The PDK used here is IHP SG13G2 with a modified .lib file: the timing, capacitance and power values were changed, while the .lef, .gds and wire RC files are unchanged. All results below are for the modified .lib, and differ from what the original PDK gives.

### src/rtl/phase_sequencer_if.sv
// Control and status bundle for the phase sequencer.
// The master drives the sequencing controls and the slave (the sequencer) returns phase status.
interface phase_sequencer_if #(
  parameter int NPHASE = 5,
  parameter int IDX_W  = 3,
  parameter int CYC_W  = 32
);
  logic              run;
  logic              step;
  logic              stall;
  logic              restart;
  logic [NPHASE-1:0] skip_mask;
  logic [NPHASE-1:0] phase_en;
  logic [IDX_W-1:0]  phase_idx;
  logic              cycle_start;
  logic              cycle_end;
  logic [CYC_W-1:0]  cycle_count;
  logic              busy;

  modport master (
    output run, step, stall, restart, skip_mask,
    input  phase_en, phase_idx, cycle_start, cycle_end, cycle_count, busy
  );

  modport slave (
    input  run, step, stall, restart, skip_mask,
    output phase_en, phase_idx, cycle_start, cycle_end, cycle_count, busy
  );
endinterface

### src/rtl/phase_sequencer.sv
// Sub-cycle phase sequencer: emits one-hot synchronous phase enables per instruction cycle,
// with skippable phases, stall, restart, single-step and a completed-cycle counter.
module phase_sequencer #(
  parameter int NPHASE = 5,
  parameter int IDX_W  = 3,
  parameter int CYC_W  = 32
) (
  input logic              clk,
  input logic              rst,
  phase_sequencer_if.slave bus
);

  typedef enum logic [1:0] {
    IDLE = 2'd0,
    RUN  = 2'd1,
    STEP = 2'd2
  } state_t;

  localparam logic [NPHASE-1:0] EN0 = {{(NPHASE-1){1'b0}}, 1'b1};
  localparam logic [CYC_W-1:0]  ONE = {{(CYC_W-1){1'b0}}, 1'b1};

  state_t           state_r;
  logic [IDX_W-1:0] nxt_idx_s;
  logic [IDX_W-1:0] last_idx_s;
  logic             has_nxt_s;

  // Lowest non-skipped phase above the current one, and the highest non-skipped phase overall
  always_comb begin
    nxt_idx_s  = {IDX_W{1'b0}};
    last_idx_s = {IDX_W{1'b0}};
    has_nxt_s  = 1'b0;
    for (int i = NPHASE - 1; i >= 1; i--) begin
      nxt_idx_s = (!bus.skip_mask[i] && (IDX_W'(i) > bus.phase_idx)) ? IDX_W'(i) : nxt_idx_s;
      has_nxt_s = has_nxt_s | (!bus.skip_mask[i] && (IDX_W'(i) > bus.phase_idx));
    end
    for (int i = 1; i < NPHASE; i++) begin
      last_idx_s = (!bus.skip_mask[i]) ? IDX_W'(i) : last_idx_s;
    end
  end

  assign bus.busy        = (state_r != IDLE);
  assign bus.cycle_start = (state_r != IDLE) && (bus.phase_idx == {IDX_W{1'b0}});
  assign bus.cycle_end   = (state_r != IDLE) && (bus.phase_idx == last_idx_s);

  // Sequencer state, phase registers and completed-cycle counter
  always_ff @(posedge clk) begin
    if (rst) begin
      state_r         <= IDLE;
      bus.phase_idx   <= {IDX_W{1'b0}};
      bus.phase_en    <= {NPHASE{1'b0}};
      bus.cycle_count <= {CYC_W{1'b0}};
    end else begin
      case (state_r)
        IDLE: begin
          if (!bus.stall && (bus.run || bus.step)) begin
            state_r       <= bus.run ? RUN : STEP;
            bus.phase_idx <= {IDX_W{1'b0}};
            bus.phase_en  <= EN0;
          end
        end
        RUN, STEP: begin
          if (bus.restart) begin
            bus.phase_idx <= {IDX_W{1'b0}};
            bus.phase_en  <= EN0;
          end else if (!bus.stall) begin
            if (has_nxt_s) begin
              bus.phase_idx <= nxt_idx_s;
              bus.phase_en  <= EN0 << nxt_idx_s;
            end else begin
              // Leaving the last active phase completes the cycle; run is only sampled here
              bus.cycle_count <= bus.cycle_count + ONE;
              bus.phase_idx   <= {IDX_W{1'b0}};
              if ((state_r == RUN) && bus.run) begin
                bus.phase_en <= EN0;
              end else begin
                state_r      <= IDLE;
                bus.phase_en <= {NPHASE{1'b0}};
              end
            end
          end
        end
        default: begin
          state_r       <= IDLE;
          bus.phase_idx <= {IDX_W{1'b0}};
          bus.phase_en  <= {NPHASE{1'b0}};
        end
      endcase
    end
  end

endmodule

### src/flat_wrapper.sv
// flat-port wrapper written by rule: the top's interface ports become plain ports
module phase_sequencer_flat 
#(
  parameter int NPHASE = 5,
  parameter int IDX_W  = 3,
  parameter int CYC_W  = 32
)
  (clk, rst, bus_run, bus_step, bus_stall, bus_restart, bus_skip_mask, bus_phase_en, bus_phase_idx, bus_cycle_start, bus_cycle_end, bus_cycle_count, bus_busy);
  phase_sequencer_if #(.NPHASE(NPHASE), .IDX_W(IDX_W), .CYC_W(CYC_W)) bus_i ();
  input logic clk;
  input logic rst;
  input wire logic [$bits(bus_i.run)-1:0] bus_run;
  input wire logic [$bits(bus_i.step)-1:0] bus_step;
  input wire logic [$bits(bus_i.stall)-1:0] bus_stall;
  input wire logic [$bits(bus_i.restart)-1:0] bus_restart;
  input wire logic [$bits(bus_i.skip_mask)-1:0] bus_skip_mask;
  output wire logic [$bits(bus_i.phase_en)-1:0] bus_phase_en;
  output wire logic [$bits(bus_i.phase_idx)-1:0] bus_phase_idx;
  output wire logic [$bits(bus_i.cycle_start)-1:0] bus_cycle_start;
  output wire logic [$bits(bus_i.cycle_end)-1:0] bus_cycle_end;
  output wire logic [$bits(bus_i.cycle_count)-1:0] bus_cycle_count;
  output wire logic [$bits(bus_i.busy)-1:0] bus_busy;
  assign bus_i.run = bus_run;
  assign bus_i.step = bus_step;
  assign bus_i.stall = bus_stall;
  assign bus_i.restart = bus_restart;
  assign bus_i.skip_mask = bus_skip_mask;
  assign bus_phase_en = bus_i.phase_en;
  assign bus_phase_idx = bus_i.phase_idx;
  assign bus_cycle_start = bus_i.cycle_start;
  assign bus_cycle_end = bus_i.cycle_end;
  assign bus_cycle_count = bus_i.cycle_count;
  assign bus_busy = bus_i.busy;
  phase_sequencer #(.NPHASE(NPHASE), .IDX_W(IDX_W), .CYC_W(CYC_W)) u_core (.clk(clk), .rst(rst), .bus(bus_i));
endmodule
### config.mk
export PLATFORM = ihp-sg13g2
export DESIGN_NAME = phase_sequencer_flat
export DESIGN_NICKNAME = d
export VERILOG_FILES = /design/src/rtl/phase_sequencer_if.sv /design/src/rtl/phase_sequencer.sv /design/src/flat_wrapper.sv
export SDC_FILE = /design/constraint.sdc
export NUM_CORES = 1
export LEC_CHECK = 0
export BUFFER_PORTS_ARGS = -buffer_cell sg13g2_buf_2
export CORE_MARGIN = 20
export CORE_UTILIZATION = 50
export CTS_BUF_LIST = sg13g2_buf_4
export CTS_CLUSTER_DIAMETER = 150
export CTS_CLUSTER_SIZE = 6
export DETAILED_ROUTE_END_ITERATION = 10
export GPL_ROUTABILITY_DRIVEN = 0
export LIB_FILES = /design/modified/sg13g2_stdcell_typ_1p20V_25C.lib
export PLACE_DENSITY = 0.75
export SKIP_LAST_GASP = 1
export SYNTH_ARGS = -nofsm -noshare
export SYNTH_HDL_FRONTEND = slang
export SYNTH_SLANG_ARGS = --single-unit
### constraint.sdc
create_clock -name clk -period 3.3 [get_ports clk]
set_input_delay 0.66 -clock clk [delete_from_list [all_inputs] [get_ports clk]]
set_output_delay 0.66 -clock clk [all_outputs]
set_load 0.005 [all_outputs]
### ihp-sg13g2_excerpts/config.mk
# From ihp-sg13g2/config.mk (excerpt)
# The design's config.mk overrides what is set with ?=.
export DONT_USE_CELLS += \
sg13g2_lgcp_1 \
sg13g2_sighold \
sg13g2_slgcp_1 \
sg13g2_dfrbp_2
export IO_PLACER_V ?= Metal2
export IO_PLACER_H ?= Metal3
export MIN_ROUTING_LAYER    ?= Metal2
export MAX_ROUTING_LAYER    ?= Metal5
### ihp-sg13g2_excerpts/tech.lef
# From ihp-sg13g2/lef/sg13g2_tech.lef (excerpt)
LAYER Metal2
  TYPE ROUTING ;
  DIRECTION VERTICAL ;
  PITCH 0.48 ;
  WIDTH 0.20 ;
END Metal2
LAYER Metal3
  TYPE ROUTING ;
  DIRECTION HORIZONTAL ;
  PITCH 0.42 ;
  WIDTH 0.20 ;
END Metal3
LAYER Metal4
  TYPE ROUTING ;
  DIRECTION VERTICAL ;
  PITCH 0.48 ;
  WIDTH 0.20 ;
END Metal4
LAYER Metal5
  TYPE ROUTING ;
  DIRECTION HORIZONTAL ;
  PITCH 0.42 ;
  WIDTH 0.20 ;
END Metal5
# From ihp-sg13g2/lef/sg13g2_stdcell.lef (excerpt)
SITE CoreSite
  CLASS CORE ;
  SIZE 0.48 BY 3.78 ;
END CoreSite
### ihp-sg13g2_excerpts/setRC.tcl
# From ihp-sg13g2/setRC.tcl (excerpt)
# Resistance in kohm and capacitance in pF, per um of wire. Final timing uses extracted values instead.
set_layer_rc -layer Metal2 -resistance 2.53519E-03 -capacitance 1.69121E-04
set_layer_rc -layer Metal3 -resistance 1.54329E-03 -capacitance 1.82832E-04
set_layer_rc -layer Metal4 -resistance 6.31424E-04 -capacitance 1.66454E-04
set_layer_rc -layer Metal5 -resistance 6.84051E-04 -capacitance 8.57431E-05
set_wire_rc -signal -resistance 2.07259E-03 -capacitance 1.73072E-04
set_wire_rc -clock -resistance 2.48603E-03 -capacitance 1.44812E-04
### ihp-sg13g2_excerpts/modified/cells.lib
/* modified .lib (not the original values) */
/* An excerpt, not the whole library; the values are the modified ones that the flow read. It holds,
   for a selection of cell families, the type with the most instances after synthesis of the first
   run. Some cells of the worst setup path after synthesis of the first run are included. Some of
   that path's arcs have their delay table, with only the index points near the path's slews and
   loads. Where several tables fit an arc's edges, the slowest sets its delay; tables that set no
   delay on this path are left out. The other tables are samples, cut to their first index points.
   Everything else is left out. */
/* /design/modified/sg13g2_stdcell_typ_1p20V_25C.lib (modified) */
library (sg13g2_stdcell_typ_1p20V_25C) {
  delay_model : table_lookup;
  capacitive_load_unit (1,pf);
  leakage_power_unit : "1pW";
  time_unit : "1ns";
  voltage_unit : "1V";
  nom_voltage : 1.2;
  power_lut_template (POWER_7x7ds1) {
    variable_1 : input_transition_time;
    variable_2 : total_output_net_capacitance;
  }
  lu_table_template (TIMING_DELAY_7x7ds1) {
    variable_1 : input_net_transition;
    variable_2 : total_output_net_capacitance;
  }
  power_lut_template (passive_POWER_7x1ds1) {
    variable_1 : input_transition_time;
  }
  cell (sg13g2_a21oi_1) {
    area : 9.072;
    cell_leakage_power : 149.965;
    pin (Y) {
      direction : "output";
      function : "!((A1*A2)+B1)";
      max_capacitance : 0.3;
      timing () {
        related_pin : "A1";
        timing_sense : negative_unate;
        timing_type : combinational;
        cell_rise (TIMING_DELAY_7x7ds1) {
          index_1 ("0.0186, 0.0966");
          index_2 ("0.001, 0.0234");
          values ( \
            "0.0637979, 0.243036", \
            "0.098801, 0.28718" \
          );
        }
      }
      internal_power () {
        related_pin : "B1";
        rise_power (POWER_7x7ds1) {
          index_1 ("0.0186, 0.0966");
          index_2 ("0.001, 0.0234, 0.039");
          values ( \
            "0.00174178, 0.0020893, 0.00205724", \
            "0.00169561, 0.00189601, 0.00193331" \
          );
        }
      }
    }
    pin (A1) {
      direction : "input";
      capacitance : 0.00319476;
    }
    pin (A2) {
      direction : "input";
      capacitance : 0.00323246;
    }
    pin (B1) {
      direction : "input";
      capacitance : 0.00305099;
    }
  }
  cell (sg13g2_and4_1) {
    area : 14.5152;
    cell_leakage_power : 271.917;
    pin (X) {
      direction : "output";
      function : "(A*B*C*D)";
      max_capacitance : 0.3;
      timing () {
        related_pin : "A";
        timing_sense : positive_unate;
        timing_type : combinational;
        cell_rise (TIMING_DELAY_7x7ds1) {
          index_1 ("0.0186, 0.0966, 0.174");
          index_2 ("0.001, 0.0234, 0.039");
          values ( \
            "0.182053, 0.31464, 0.387549", \
            "0.230176, 0.363861, 0.43664", \
            "0.26948, 0.404632, 0.477896" \
          );
        }
      }
    }
    pin (A) {
      direction : "input";
      capacitance : 0.00324658;
    }
    pin (B) {
      direction : "input";
      capacitance : 0.00341923;
    }
    pin (C) {
      direction : "input";
      capacitance : 0.00341293;
    }
    pin (D) {
      direction : "input";
      capacitance : 0.00342384;
    }
  }
  cell (sg13g2_buf_1) {
    area : 7.2576;
    cell_leakage_power : 130.174;
    pin (X) {
      direction : "output";
      function : "A";
      max_capacitance : 0.3;
    }
    pin (A) {
      direction : "input";
      capacitance : 0.00264817;
    }
  }
  cell (sg13g2_buf_8) {
    area : 23.5872;
    pin (X) {
      direction : "output";
      function : "A";
      max_capacitance : 2.4;
      timing () {
        related_pin : "A";
        timing_sense : positive_unate;
        timing_type : combinational;
        cell_fall (TIMING_DELAY_7x7ds1) {
          index_1 ("0.0186, 0.0966, 0.174");
          index_2 ("0.001, 0.1872");
          values ( \
            "0.101496, 0.20702", \
            "0.161319, 0.268791", \
            "0.201149, 0.312105" \
          );
        }
      }
    }
    pin (A) {
      direction : "input";
      capacitance : 0.010022;
    }
  }
  cell (sg13g2_dfrbpq_1) {
    area : 48.9888;
    cell_leakage_power : 622.83;
    pin (Q) {
      direction : "output";
      function : "IQ";
      max_capacitance : 0.3;
      timing () {
        related_pin : "CLK";
        timing_sense : non_unate;
        timing_type : rising_edge;
        cell_rise (TIMING_DELAY_7x7ds1) {
          index_1 ("0.0186, 0.0966");
          index_2 ("0.001, 0.0234");
          values ( \
            "0.192264, 0.272514", \
            "0.238476, 0.319433" \
          );
        }
      }
    }
    pin (CLK) {
      direction : "input";
      capacitance : 0.00249271;
      internal_power () {
        rise_power (passive_POWER_7x1ds1) {
          index_1 ("0.0186, 0.0966, 0.174");
          values ( \
            "0.00784323, 0.00756895, 0.0075877" \
          );
        }
      }
    }
    pin (D) {
      direction : "input";
      capacitance : 0.00127766;
    }
    pin (RESET_B) {
      direction : "input";
      capacitance : 0.00457799;
    }
    ff (IQ,IQN) {
      clear : "RESET_B'";
      clocked_on : "CLK";
      next_state : "D";
    }
  }
  cell (sg13g2_inv_1) {
    area : 5.4432;
    cell_leakage_power : 131.047;
    pin (Y) {
      direction : "output";
      function : "!(A)";
      max_capacitance : 0.3;
      timing () {
        related_pin : "A";
        timing_sense : negative_unate;
        timing_type : combinational;
        cell_rise (TIMING_DELAY_7x7ds1) {
          index_1 ("0.0186, 0.0966, 0.174");
          index_2 ("0.001, 0.0234");
          values ( \
            "0.0228268, 0.0942356", \
            "0.0442151, 0.141391", \
            "0.0548998, 0.178743" \
          );
        }
      }
    }
    pin (A) {
      direction : "input";
      capacitance : 0.00364166;
    }
  }
  cell (sg13g2_mux2_1) {
    area : 18.144;
    cell_leakage_power : 300.534;
    pin (X) {
      direction : "output";
      function : "(!S*A0)+(S*A1)";
      max_capacitance : 0.3;
      timing () {
        related_pin : "S";
        timing_sense : negative_unate;
        timing_type : combinational;
        when : "(A0 * !A1)";
        cell_fall (TIMING_DELAY_7x7ds1) {
          index_1 ("0.0966, 0.174");
          index_2 ("0.001, 0.0234");
          values ( \
            "0.178872, 0.247517", \
            "0.200997, 0.269519" \
          );
        }
      }
    }
    pin (A0) {
      direction : "input";
      capacitance : 0.00311422;
    }
    pin (A1) {
      direction : "input";
      capacitance : 0.00323076;
    }
    pin (S) {
      direction : "input";
      capacitance : 0.00565635;
    }
  }
  cell (sg13g2_nand2_1) {
    area : 7.2576;
    cell_leakage_power : 103.994;
    pin (Y) {
      direction : "output";
      function : "!(A*B)";
      max_capacitance : 0.3;
    }
    pin (A) {
      direction : "input";
      capacitance : 0.00372285;
    }
    pin (B) {
      direction : "input";
      capacitance : 0.00384177;
    }
  }
  cell (sg13g2_nand4_1) {
    area : 10.8864;
    pin (Y) {
      direction : "output";
      function : "!(A*B*C*D)";
      max_capacitance : 0.3;
      timing () {
        related_pin : "B";
        timing_sense : negative_unate;
        timing_type : combinational;
        cell_fall (TIMING_DELAY_7x7ds1) {
          index_1 ("0.0966, 0.174, 0.3294");
          index_2 ("0.001, 0.0234, 0.039");
          values ( \
            "0.17673, 0.51183, 0.735569", \
            "0.210276, 0.567103, 0.792488", \
            "0.258746, 0.667627, 0.90242" \
          );
        }
      }
    }
    pin (A) {
      direction : "input";
      capacitance : 0.00370363;
    }
    pin (B) {
      direction : "input";
      capacitance : 0.00388334;
    }
    pin (C) {
      direction : "input";
      capacitance : 0.0039075;
    }
    pin (D) {
      direction : "input";
      capacitance : 0.00386915;
    }
  }
  cell (sg13g2_nor2_1) {
    area : 7.2576;
    cell_leakage_power : 98.679;
    pin (Y) {
      direction : "output";
      function : "!(A+B)";
      max_capacitance : 0.3;
      timing () {
        related_pin : "B";
        timing_sense : negative_unate;
        timing_type : combinational;
        cell_fall (TIMING_DELAY_7x7ds1) {
          index_1 ("0.0186, 0.0966, 0.174");
          index_2 ("0.001, 0.0234, 0.039");
          values ( \
            "0.0302754, 0.101762, 0.149331", \
            "0.0596112, 0.165298, 0.216924", \
            "0.0752702, 0.212737, 0.273499" \
          );
        }
      }
    }
    pin (A) {
      direction : "input";
      capacitance : 0.00380085;
    }
    pin (B) {
      direction : "input";
      capacitance : 0.00364882;
    }
  }
  cell (sg13g2_nor3_2) {
    area : 16.3296;
    pin (Y) {
      direction : "output";
      function : "!(A+B+C)";
      max_capacitance : 0.6;
      timing () {
        related_pin : "A";
        timing_sense : negative_unate;
        timing_type : combinational;
        cell_rise (TIMING_DELAY_7x7ds1) {
          index_1 ("0.0186, 0.0966");
          index_2 ("0.001, 0.0468, 0.078");
          values ( \
            "0.0963522, 0.378828, 0.568324", \
            "0.130949, 0.416582, 0.606764" \
          );
        }
      }
    }
    pin (A) {
      direction : "input";
      capacitance : 0.00719961;
    }
    pin (B) {
      direction : "input";
      capacitance : 0.00718975;
    }
    pin (C) {
      direction : "input";
      capacitance : 0.00696481;
    }
  }
  cell (sg13g2_o21ai_1) {
    area : 9.072;
    cell_leakage_power : 205.157;
    pin (Y) {
      direction : "output";
      function : "!((A1+A2)*B1)";
      max_capacitance : 0.3;
      timing () {
        related_pin : "A1";
        timing_sense : negative_unate;
        timing_type : combinational;
        cell_rise (TIMING_DELAY_7x7ds1) {
          index_1 ("0.0186, 0.0966");
          index_2 ("0.001, 0.0234, 0.039");
          values ( \
            "0.102267, 0.342149, 0.506406", \
            "0.145883, 0.391729, 0.556418" \
          );
        }
      }
    }
    pin (A1) {
      direction : "input";
      capacitance : 0.00411329;
    }
    pin (A2) {
      direction : "input";
      capacitance : 0.00407553;
    }
    pin (B1) {
      direction : "input";
      capacitance : 0.00391575;
    }
  }
  cell (sg13g2_or3_1) {
    area : 12.7008;
    cell_leakage_power : 196.296;
    pin (X) {
      direction : "output";
      function : "(A+B+C)";
      max_capacitance : 0.3;
      timing () {
        related_pin : "A";
        timing_sense : positive_unate;
        timing_type : combinational;
        cell_rise (TIMING_DELAY_7x7ds1) {
          index_1 ("0.0186, 0.0966");
          index_2 ("0.001, 0.0234");
          values ( \
            "0.0813411, 0.166568", \
            "0.132857, 0.218581" \
          );
        }
      }
      internal_power () {
        related_pin : "C";
        rise_power (POWER_7x7ds1) {
          index_1 ("0.0186, 0.0966, 0.174");
          index_2 ("0.001, 0.0234, 0.039");
          values ( \
            "0.00359577, 0.00388351, 0.0038755", \
            "0.00341934, 0.00363376, 0.00369817", \
            "0.00337552, 0.00351725, 0.00356137" \
          );
        }
      }
    }
    pin (A) {
      direction : "input";
      capacitance : 0.00272394;
    }
    pin (B) {
      direction : "input";
      capacitance : 0.00265401;
    }
    pin (C) {
      direction : "input";
      capacitance : 0.00252323;
    }
  }
  cell (sg13g2_tiehi) {
    area : 7.2576;
    cell_leakage_power : 109.745;
    pin (L_HI) {
      direction : "output";
      function : "1";
    }
  }
  cell (sg13g2_xnor2_1) {
    area : 14.5152;
    cell_leakage_power : 262.935;
    pin (Y) {
      direction : "output";
      function : "!(A^B)";
      max_capacitance : 0.3;
      timing () {
        related_pin : "A";
        timing_sense : non_unate;
        timing_type : combinational;
        cell_rise (TIMING_DELAY_7x7ds1) {
          index_1 ("0.0186, 0.0966");
          index_2 ("0.001, 0.0234, 0.039");
          values ( \
            "0.069083, 0.236747, 0.350961", \
            "0.104061, 0.2776, 0.392276" \
          );
        }
      }
    }
    pin (A) {
      direction : "input";
      capacitance : 0.00573423;
    }
    pin (B) {
      direction : "input";
      capacitance : 0.00519008;
    }
  }
}
The following results are with the modified .lib, not the original.
## Cells and area after synthesis of the first run, for the excerpt's cell types

Cells by type:

| cell | count | area (µm²) |
|---|---|---|
| dfrbpq_1 | 41 | 2008.5 |
| a21oi_1 | 28 | 254.0 |
| o21ai_1 | 26 | 235.9 |
| nor2_1 | 22 | 159.7 |
| or3_1 | 21 | 266.7 |
| nand2_1 | 20 | 145.2 |
| nand4_1 | 11 | 119.8 |
| inv_1 | 10 | 54.4 |
| buf_1 | 9 | 65.3 |
| mux2_1 | 6 | 108.9 |
| buf_8 | 5 | 117.9 |
| xnor2_1 | 5 | 72.6 |
| and4_1 | 4 | 58.1 |
| nor3_2 | 3 | 49.0 |
| tiehi | 1 | 7.3 |
| other types (17) | 59 | 649.5 |
| all cells | 271 | 4372.6 |

## Slew, load and delay along the worst setup path after synthesis of the first run

No wires, ideal clock.

| launch | value |
|---|---|
| path kind | input port to flip-flop |
| input arrival | 0.6600 ns |

Arcs:

| cell | arc | transitions | slew at the input (ns) | fanout | load capacitance (pF) | cell delay (ns) | output arrival (ns) |
|---|---|---|---|---|---|---|---|
| nor2_1 | B to Y | rise to fall | 0.0000 | 2 | 0.0110 | 0.0516 | 0.7116 |
| nor2_2 | A to Y | fall to rise | 0.0707 | 10 | 0.0396 | 0.2407 | 0.9523 |
| nand4_1 | B to Y | rise to fall | 0.2504 | 1 | 0.0042 | 0.2878 | 1.2401 |
| buf_4 | A to X | fall to fall | 0.2033 | 9 | 0.0475 | 0.2663 | 1.5064 |
| buf_8 | A to X | fall to fall | 0.0900 | 10 | 0.0449 | 0.1816 | 1.6880 |
| nor3_2 | A to Y | fall to rise | 0.0553 | 1 | 0.0057 | 0.1418 | 1.8298 |
| mux2_1 | S to X | rise to fall | 0.1545 | 1 | 0.0013 | 0.1963 | 2.0261 |

| end of the path | value |
|---|---|
| data arrival time | 2.0261 ns |
| required time | 3.1494 ns |
| setup slack | 1.1233 ns |

The following results are with the modified .lib, not the original.
==> results of run 1 <==
cell usage after synthesis (4+ instances only):
cell type and n:
nor2_1 22, or4_1 4, dfrbpq_1 41, o21ai_1 26, buf_8 5, xor2_1 5
nor4_1 8, nand3_1 11, inv_1 10, mux2_1 6, nor2b_1 9, nand4_1 11
a21oi_1 28, and3_1 4, xnor2_1 5, buf_1 9, or3_1 21, and4_1 4
nand2_1 20
worst register-to-register path, stage delays in order, from the launching register on:
cell,delay (ns)
dfrbpq_1,0.33
nand4_1,0.44
nor2_1,0.28
nand4_1,0.34
buf_1,0.34
buf_1,0.28
buf_1,0.24
o21ai_1,0.20
a21oi_1,0.16
worst max-delay path by stage:
| stage | startpoint | end | cells past startpoint |
|---|---|---|---|
| global route | u_core.bus.cycle_count[1] | u_core.bus.cycle_count[12] | 8 |
| floorplan | bus_skip_mask[4] | u_core.bus.cycle_count[28] | 7 |
| global placement | bus_restart | u_core.bus.cycle_count[11] | 8 |
| finish | u_core.bus.cycle_count[0] | u_core.bus.cycle_count[12] | 8 |
| detailed placement | bus_restart | u_core.bus.cycle_count[12] | 8 |
| CTS | u_core.bus.cycle_count[0] | u_core.bus.cycle_count[12] | 8 |
cell type report:
cell class	instances	area, um2	area share, %
Multi-Input combinational cell	202	2090	39.9
Inverter	10	54.4	1.04
Sequential cell	41	2010	38.4
Timing Repair Buffer	72	617	11.8
Clock buffer	9	131	2.50
Clock inverter	7	38.1	0.728
Tie cell	41	298	5.69
metal layers:
metal   share of wire, %  up-vias  global-route usage [%]
Metal5                 0        -                       0
Metal4               1.1        0                       0
Metal3                43       21                    9.24
Metal2                56      892                    16.5
Metal1                 -     1171                       -
stage by stage:
step	util [%]	setup slack (ns)
after floorplan	-	1.12
after global placement	59.9	0.552
after detailed placement	59.9	0.472
after CTS	61.9	0.536
after global routing	61.9	0.265
final	61.9	0.513
state kept, by name (all words and copies together) (netlist names):
register,count
u_core.bus.phase_idx,3
u_core.bus.cycle_count,32
u_core.state_r,2
u_core.bus.phase_en,4
power by group through the flow:
stage | clock, mW | combinational, mW | sequential [mW]
after floorplan | 0 | 0.0278 | 0.488
after global placement | 0 | 0.0426 | 0.488
after detailed placement | 0 | 0.0437 | 0.488
after CTS | 0.194 | 0.0438 | 0.478
after global routing | 0.213 | 0.0509 | 0.477
final | 0.185 | 0.0444 | 0.478
logic make-up after synthesis:
group | synth area share [%]
and+or+nand+nor | 30.2
AOI/OAI and AO/OA | 11.7
DFF | 45.9
buffers and inverters | 6.18
xor gates and xnor gates | 3.32
muxes | 2.49
other | 0.166
==> results.py, run 1 <==
metrics = {
    "floorplanning": {
        "taps": 0,
        "coreArea_um2": 8450,
        "row_count": 24,
        "top_level_ports": 54,
        "initial_core_util_pct": 51.8,
        "die_area_um2": 17800,
        "die_h_um": 134,
        "die_w_um": 134,
    },
    "min_path": {
        "hold_start": "u_core.bus.phase_en[3]",
        "hp-class": "register to register",
        "hold_path_end": "u_core.bus.phase_en[3]",
        "worstHoldPathCells": 2,
    },
    "pwr": {
        "p_clk_share_pct": 26.2,
        "p_sw_mw": 0.148,
        "p_int_mw": 0.559,
        "power_mw": 0.708,
        "p_comb_share_pct": 6.3,
        "worst_ir_drop_vdd_v": 0.00141,
        "p_sw_share_pct": 21.0,
        "powerDensity_nw_per_um2": 135,
        "seq_power_share_pct": 67.5,
        "p_leak_nw": 379,
    },
    "timing": {
        "fin_setup_tns_ns": 0,
        "min_period_over_period_pct": 84.5,
        "slew_viol_final": 0,
        "fin_crit_ns": 2.79,
        "slew_headroom_pct": 81.9,
        "drv_fanout": 0,
        "hold_violations": 0,
        "finClkSkew_ns": 0.00714,
        "rsz0062_at_grt": "false",
        "clock.fmax_mhz": 359,
        "hold_ws_ns": 0.428,
        "finalSetupViolations": 0,
        "tightest_slew_ns": 0.453,
    },
    "critical_path": {
        "worstSetupStartpointType": "register",
        "rrSetupSlack_ns": 0.51,
        "path_class": "register to register",
        "crit_family": "simple AND/OR/NAND/NOR gates",
        "r2r-end": "u_core.bus.cycle_count[12]",
        "crit_buf_inv": 3,
        "critPathCaptureType": "register",
        "cpMostUsedCell": "buf_1",
        "cp.arrival_ns": 3.01,
        "r2r_start": "u_core.bus.cycle_count[0]",
        "cp_slowest_cell": "nand4_1",
        "r2r_cells": 8,
        "cp_cell_sequence": "nand4_1 > nor2_1 > nand4_1 > buf_1 > buf_1 > buf_1 > o21ai_1 > a21oi_1",
        "worstPathMaxFanout": 8,
        "max_stage_delay_ns": 0.44,
        "worstPathRequired_ns": 3.53,
    },
    "cts": {
        "htreeDepth": 3,
        "ctsRootBufferMaster": "buf_4",
        "cts_sinks": 41,
        "hold_buffers": 0,
        "cts_tree": "done",
        "cts_resized": 0,
        "clkSlewWorstSetupHoldPaths_ns": 0.07,
        "clk_latency_ns": 0.39,
        "cts_buffers": 9,
        "cts_setup_buffers": 0,
        "clockBufferDepth": 2,
    },
    "synthesis": {
        "synth_top_area_share_pct": 45.9,
        "synth_area_leaders": "dfrbpq_1, or3_1, a21oi_1",
        "postSynthAreaPerCell_um2": 16.1,
        "yosysWarnings": 1,
        "synth_cells": 271,
        "yosys_register_bits": 41,
        "synth_cell_types": 32,
        "yosysSeqAreaShare_pct": 45.9,
        "syn_area_um2": 4370,
        "synth_area_leader_cell": "dfrbpq_1",
        "ys.flop_type": "dfrbpq_1",
    },
    "cells_and_area": {
        "layoutNonFillerInstCount": 382,
        "antenna_cells": 0,
        "post_route_cells_drive_above_1_share_pct": 17.5,
        "fin_area_um2": 5230,
        "layout_commonest_cell": "buf_2",
        "most-common-layout-cells": "buf_2, dfrbpq_1, tiehi",
        "nFillCells": 465,
        "nNetsFinal": 388,
        "area_growth_pct": 19.7,
    },
    "detailed_routing": {
        "vias": 2084,
        "firstDrtPassIters": 4,
        "wl_metal4_um": 89,
        "routed_wl_um": 7850,
        "wl_metal2_um": 4360,
        "detail-route-antenna-nets": 0,
        "drt_iter0_drc": 109,
        "wl_metal3_um": 3400,
        "via_per_inst": 5.46,
        "wl_per_cell_um": 20.5,
        "drcViolationCount": 0,
    },
    "global_routing": {
        "first_global_vias": 2102,
        "grt_max_degree": 9,
        "grt_first_pass_wirelength_um": 12600,
        "grt_usage_pct": 6.20,
        "antenna_found_initial": 0,
        "overflow": 0,
    },
    "placed_design": {
        "portBuffers": 52,
        "hpwl_um": 6230,
        "place_inst": 366,
        "placed_cell_area_um2": 5060,
    },
    "run_status": {
        "status": "finished, final reports clean",
    },
    "job": {
        "cap_violations": 0,
    },
}
(Power assumes the default switching activity.)
==> inputs of run 2 (changes only) <==
Settings changed: PLACE_DENSITY 0.75 to 0.78.
Clock period 3.3 ns to 2.29 ns, I/O delays scaled along.
The following results are with the modified .lib, not the original.
==> run 2 against run 1 <==
Critical path depth unchanged. Die area unchanged. Critical endpoint is now u_core.bus.cycle_count[21]. Non-clock buffer count rose by 42. Critical path type unchanged. Clock skew up 0.00095 ns.
==> results.py, run 2 (synthesis results as in run 1) <==
metrics = {
    "detailed_routing": {
        "wl_metal4_um": 140,
        "vias": 2352,
        "wl_metal2_um": 4930,
        "wl_metal3_um": 3760,
        "firstDrtPassIters": 4,
        "drcViolationCount": 0,
        "wl_per_cell_um": 20.8,
        "drt_iter0_drc": 160,
        "via_per_inst": 5.55,
        "detail-route-antenna-nets": 0,
        "routed_wl_um": 8830,
    },
    "critical_path": {
        "rrSetupSlack_ns": 0.01,
        "cp-startpoint": "u_core.bus.cycle_count[7]",
        "critPathCaptureType": "register",
        "worstPathMaxFanout": 8,
        "cp_slowest_cell": "nand4_1",
        "cp_cell_sequence": "nand4_1 > nor2_1 > nand4_1 > buf_4 > buf_8 > buf_1 > o21ai_1 > a21oi_1",
        "max_stage_delay_ns": 0.35,
        "r2r_start": "u_core.bus.cycle_count[7]",
        "cp.arrival_ns": 2.55,
        "worstPathRequired_ns": 2.56,
        "worstSetupStartpointType": "register",
        "path_class": "register to register",
        "cpMostUsedCell": "nand4_1",
    },
    "cells_and_area": {
        "fin_area_um2": 5640,
        "post_route_cells_drive_above_1_share_pct": 19.6,
        "largest_registers": "u_core.bus.cycle_count: 32 flops, u_core.bus.phase_en: 4 flops, u_core.bus.phase_idx: 3 flops",
        "largest_reg_flops": 32,
        "nNetsFinal": 430,
        "regMostFlops": "u_core.bus.cycle_count",
        "area_growth_pct": 28.9,
        "layout_commonest_cell": "buf_2",
        "most-common-layout-cells": "buf_2, buf_1, tiehi",
        "antenna_cells": 0,
    },
    "global_routing": {
        "grt_max_degree": 9,
        "grt_first_pass_wirelength_um": 13500,
        "grt_usage_pct": 6.75,
        "first_global_vias": 2289,
        "antenna_found_initial": 0,
        "overflow": 0,
    },
    "cts": {
        "cts_buffers": 9,
        "clockBufferDepth": 2,
        "clk_latency_ns": 0.42,
        "cts_tree": "done",
        "clkSlewWorstSetupHoldPaths_ns": 0.08,
        "hold_buffers": 0,
        "htreeDepth": 3,
        "ctsRootBufferMaster": "buf_4",
        "cts_sinks": 41,
    },
    "timing": {
        "finClkSkew_ns": 0.00809,
        "slew_headroom_pct": 84.5,
        "drv_fanout": 0,
        "hold_violations": 0,
        "min_period_over_period_pct": 99.5,
        "finalSetupViolations": 0,
        "clock.fmax_mhz": 439,
        "tightest_slew_ns": 0.389,
        "rsz0062_at_grt": "true",
        "fin_crit_ns": 2.28,
        "slew_viol_final": 0,
    },
    "floorplanning": {
        "die_area_um2": 17800,
        "die_w_um": 134,
        "die_h_um": 134,
        "top_level_ports": 54,
        "row_count": 24,
        "taps": 0,
        "initial_core_util_pct": 51.8,
        "coreArea_um2": 8450,
    },
    "job": {
        "cap_violations": 0,
    },
    "pwr": {
        "powerDensity_nw_per_um2": 185,
        "p_leak_nw": 336,
        "power_mw": 1.04,
        "worst_ir_drop_vdd_v": 0.00242,
    },
    "placed_design": {
        "hpwl_um": 6680,
        "placed_cell_area_um2": 5230,
        "portBuffers": 52,
    },
    "min_path": {
        "hp-class": "input pin to register",
        "hold_start": "rst",
    },
    "run_status": {
        "status": "finished, final reports clean",
    },
}
==> run 2: changes by cell type in the layout (fill, tap and decap cells not counted) <==
| cell | delta |
|---|---|
| a21oi_2 | +1 |
| dfrbpq_2 | +4 |
| buf_2 | +6 |
| buf_16 | +1 |
| a21oi_1 | -1 |
| buf_1 | +31 |
| buf_8 | +1 |
| buf_4 | +3 |
| dfrbpq_1 | -4 |
==> run 2: power by group <==
group          internal, mW  switching, mW  total (mW)
Clock                 0.105          0.179       0.285
Combinational        0.0194         0.0514      0.0709
Sequential            0.684        0.00275       0.687
==> run 2: critical path: cells and delay by family (launching register included) <==
kind	cells	cell delay, ns
buf+inv	3	0.61
flops	1	0.27
simple gates	3	0.93
compound gates	2	0.31
==> run 2: worst paths after layout <==
check	to	depth (start not counted)
min	u_core.bus.cycle_count[11]	2
min reg2reg	u_core.bus.phase_en[1]	2
max reg2reg	u_core.bus.cycle_count[21]	8
max	u_core.bus.cycle_count[21]	8
==> run 2: repair_timing <==
item	CTS	global route
setup buffers	4	20
pin swaps	3	12
gates resized for setup	1	13
setup endpoints to repair	12	27
==> run 2: per-layer routing <==
| layer | share of wire [%] | GRT usage, % | up-vias |
|---|---|---|---|
| Metal1 | - | - | 1258 |
| Metal2 | 56 | 18.1 | 1064 |
| Metal3 | 43 | 9.94 | 30 |
| Metal4 | 1.6 | 0 | 0 |
| Metal5 | 0 | 0 | - |
==> run 2: layout make-up <==
cell class              instances  area (um2)
clock inverters                 7        38.1
flip-flops and latches         41        2020
inverters                      10        54.4
multi-input cells             202        2090
clock buffers                   9         131
fillers                       444        2810
repair buffers                114        1010
tie cells                      41         298
==> run 2: per-stage QoR <==
step | std cells | TNS (ns) | hold WS, ns | util (%) | worst slack, ns
finish | 424 | 0 | 0.298 | 66.7 | 0.0109
floorplan | 311 | 0 | 0.397 | - | 0.273
CTS | 405 | 0 | 0.295 | 64.3 | 0.00200
global placement | 385 | -0.133 | 0.407 | 61.9 | -0.0333
global route | 424 | -0.911 | 0.276 | 66.7 | -0.104
detailed placement | 385 | -0.842 | 0.409 | 61.9 | -0.124
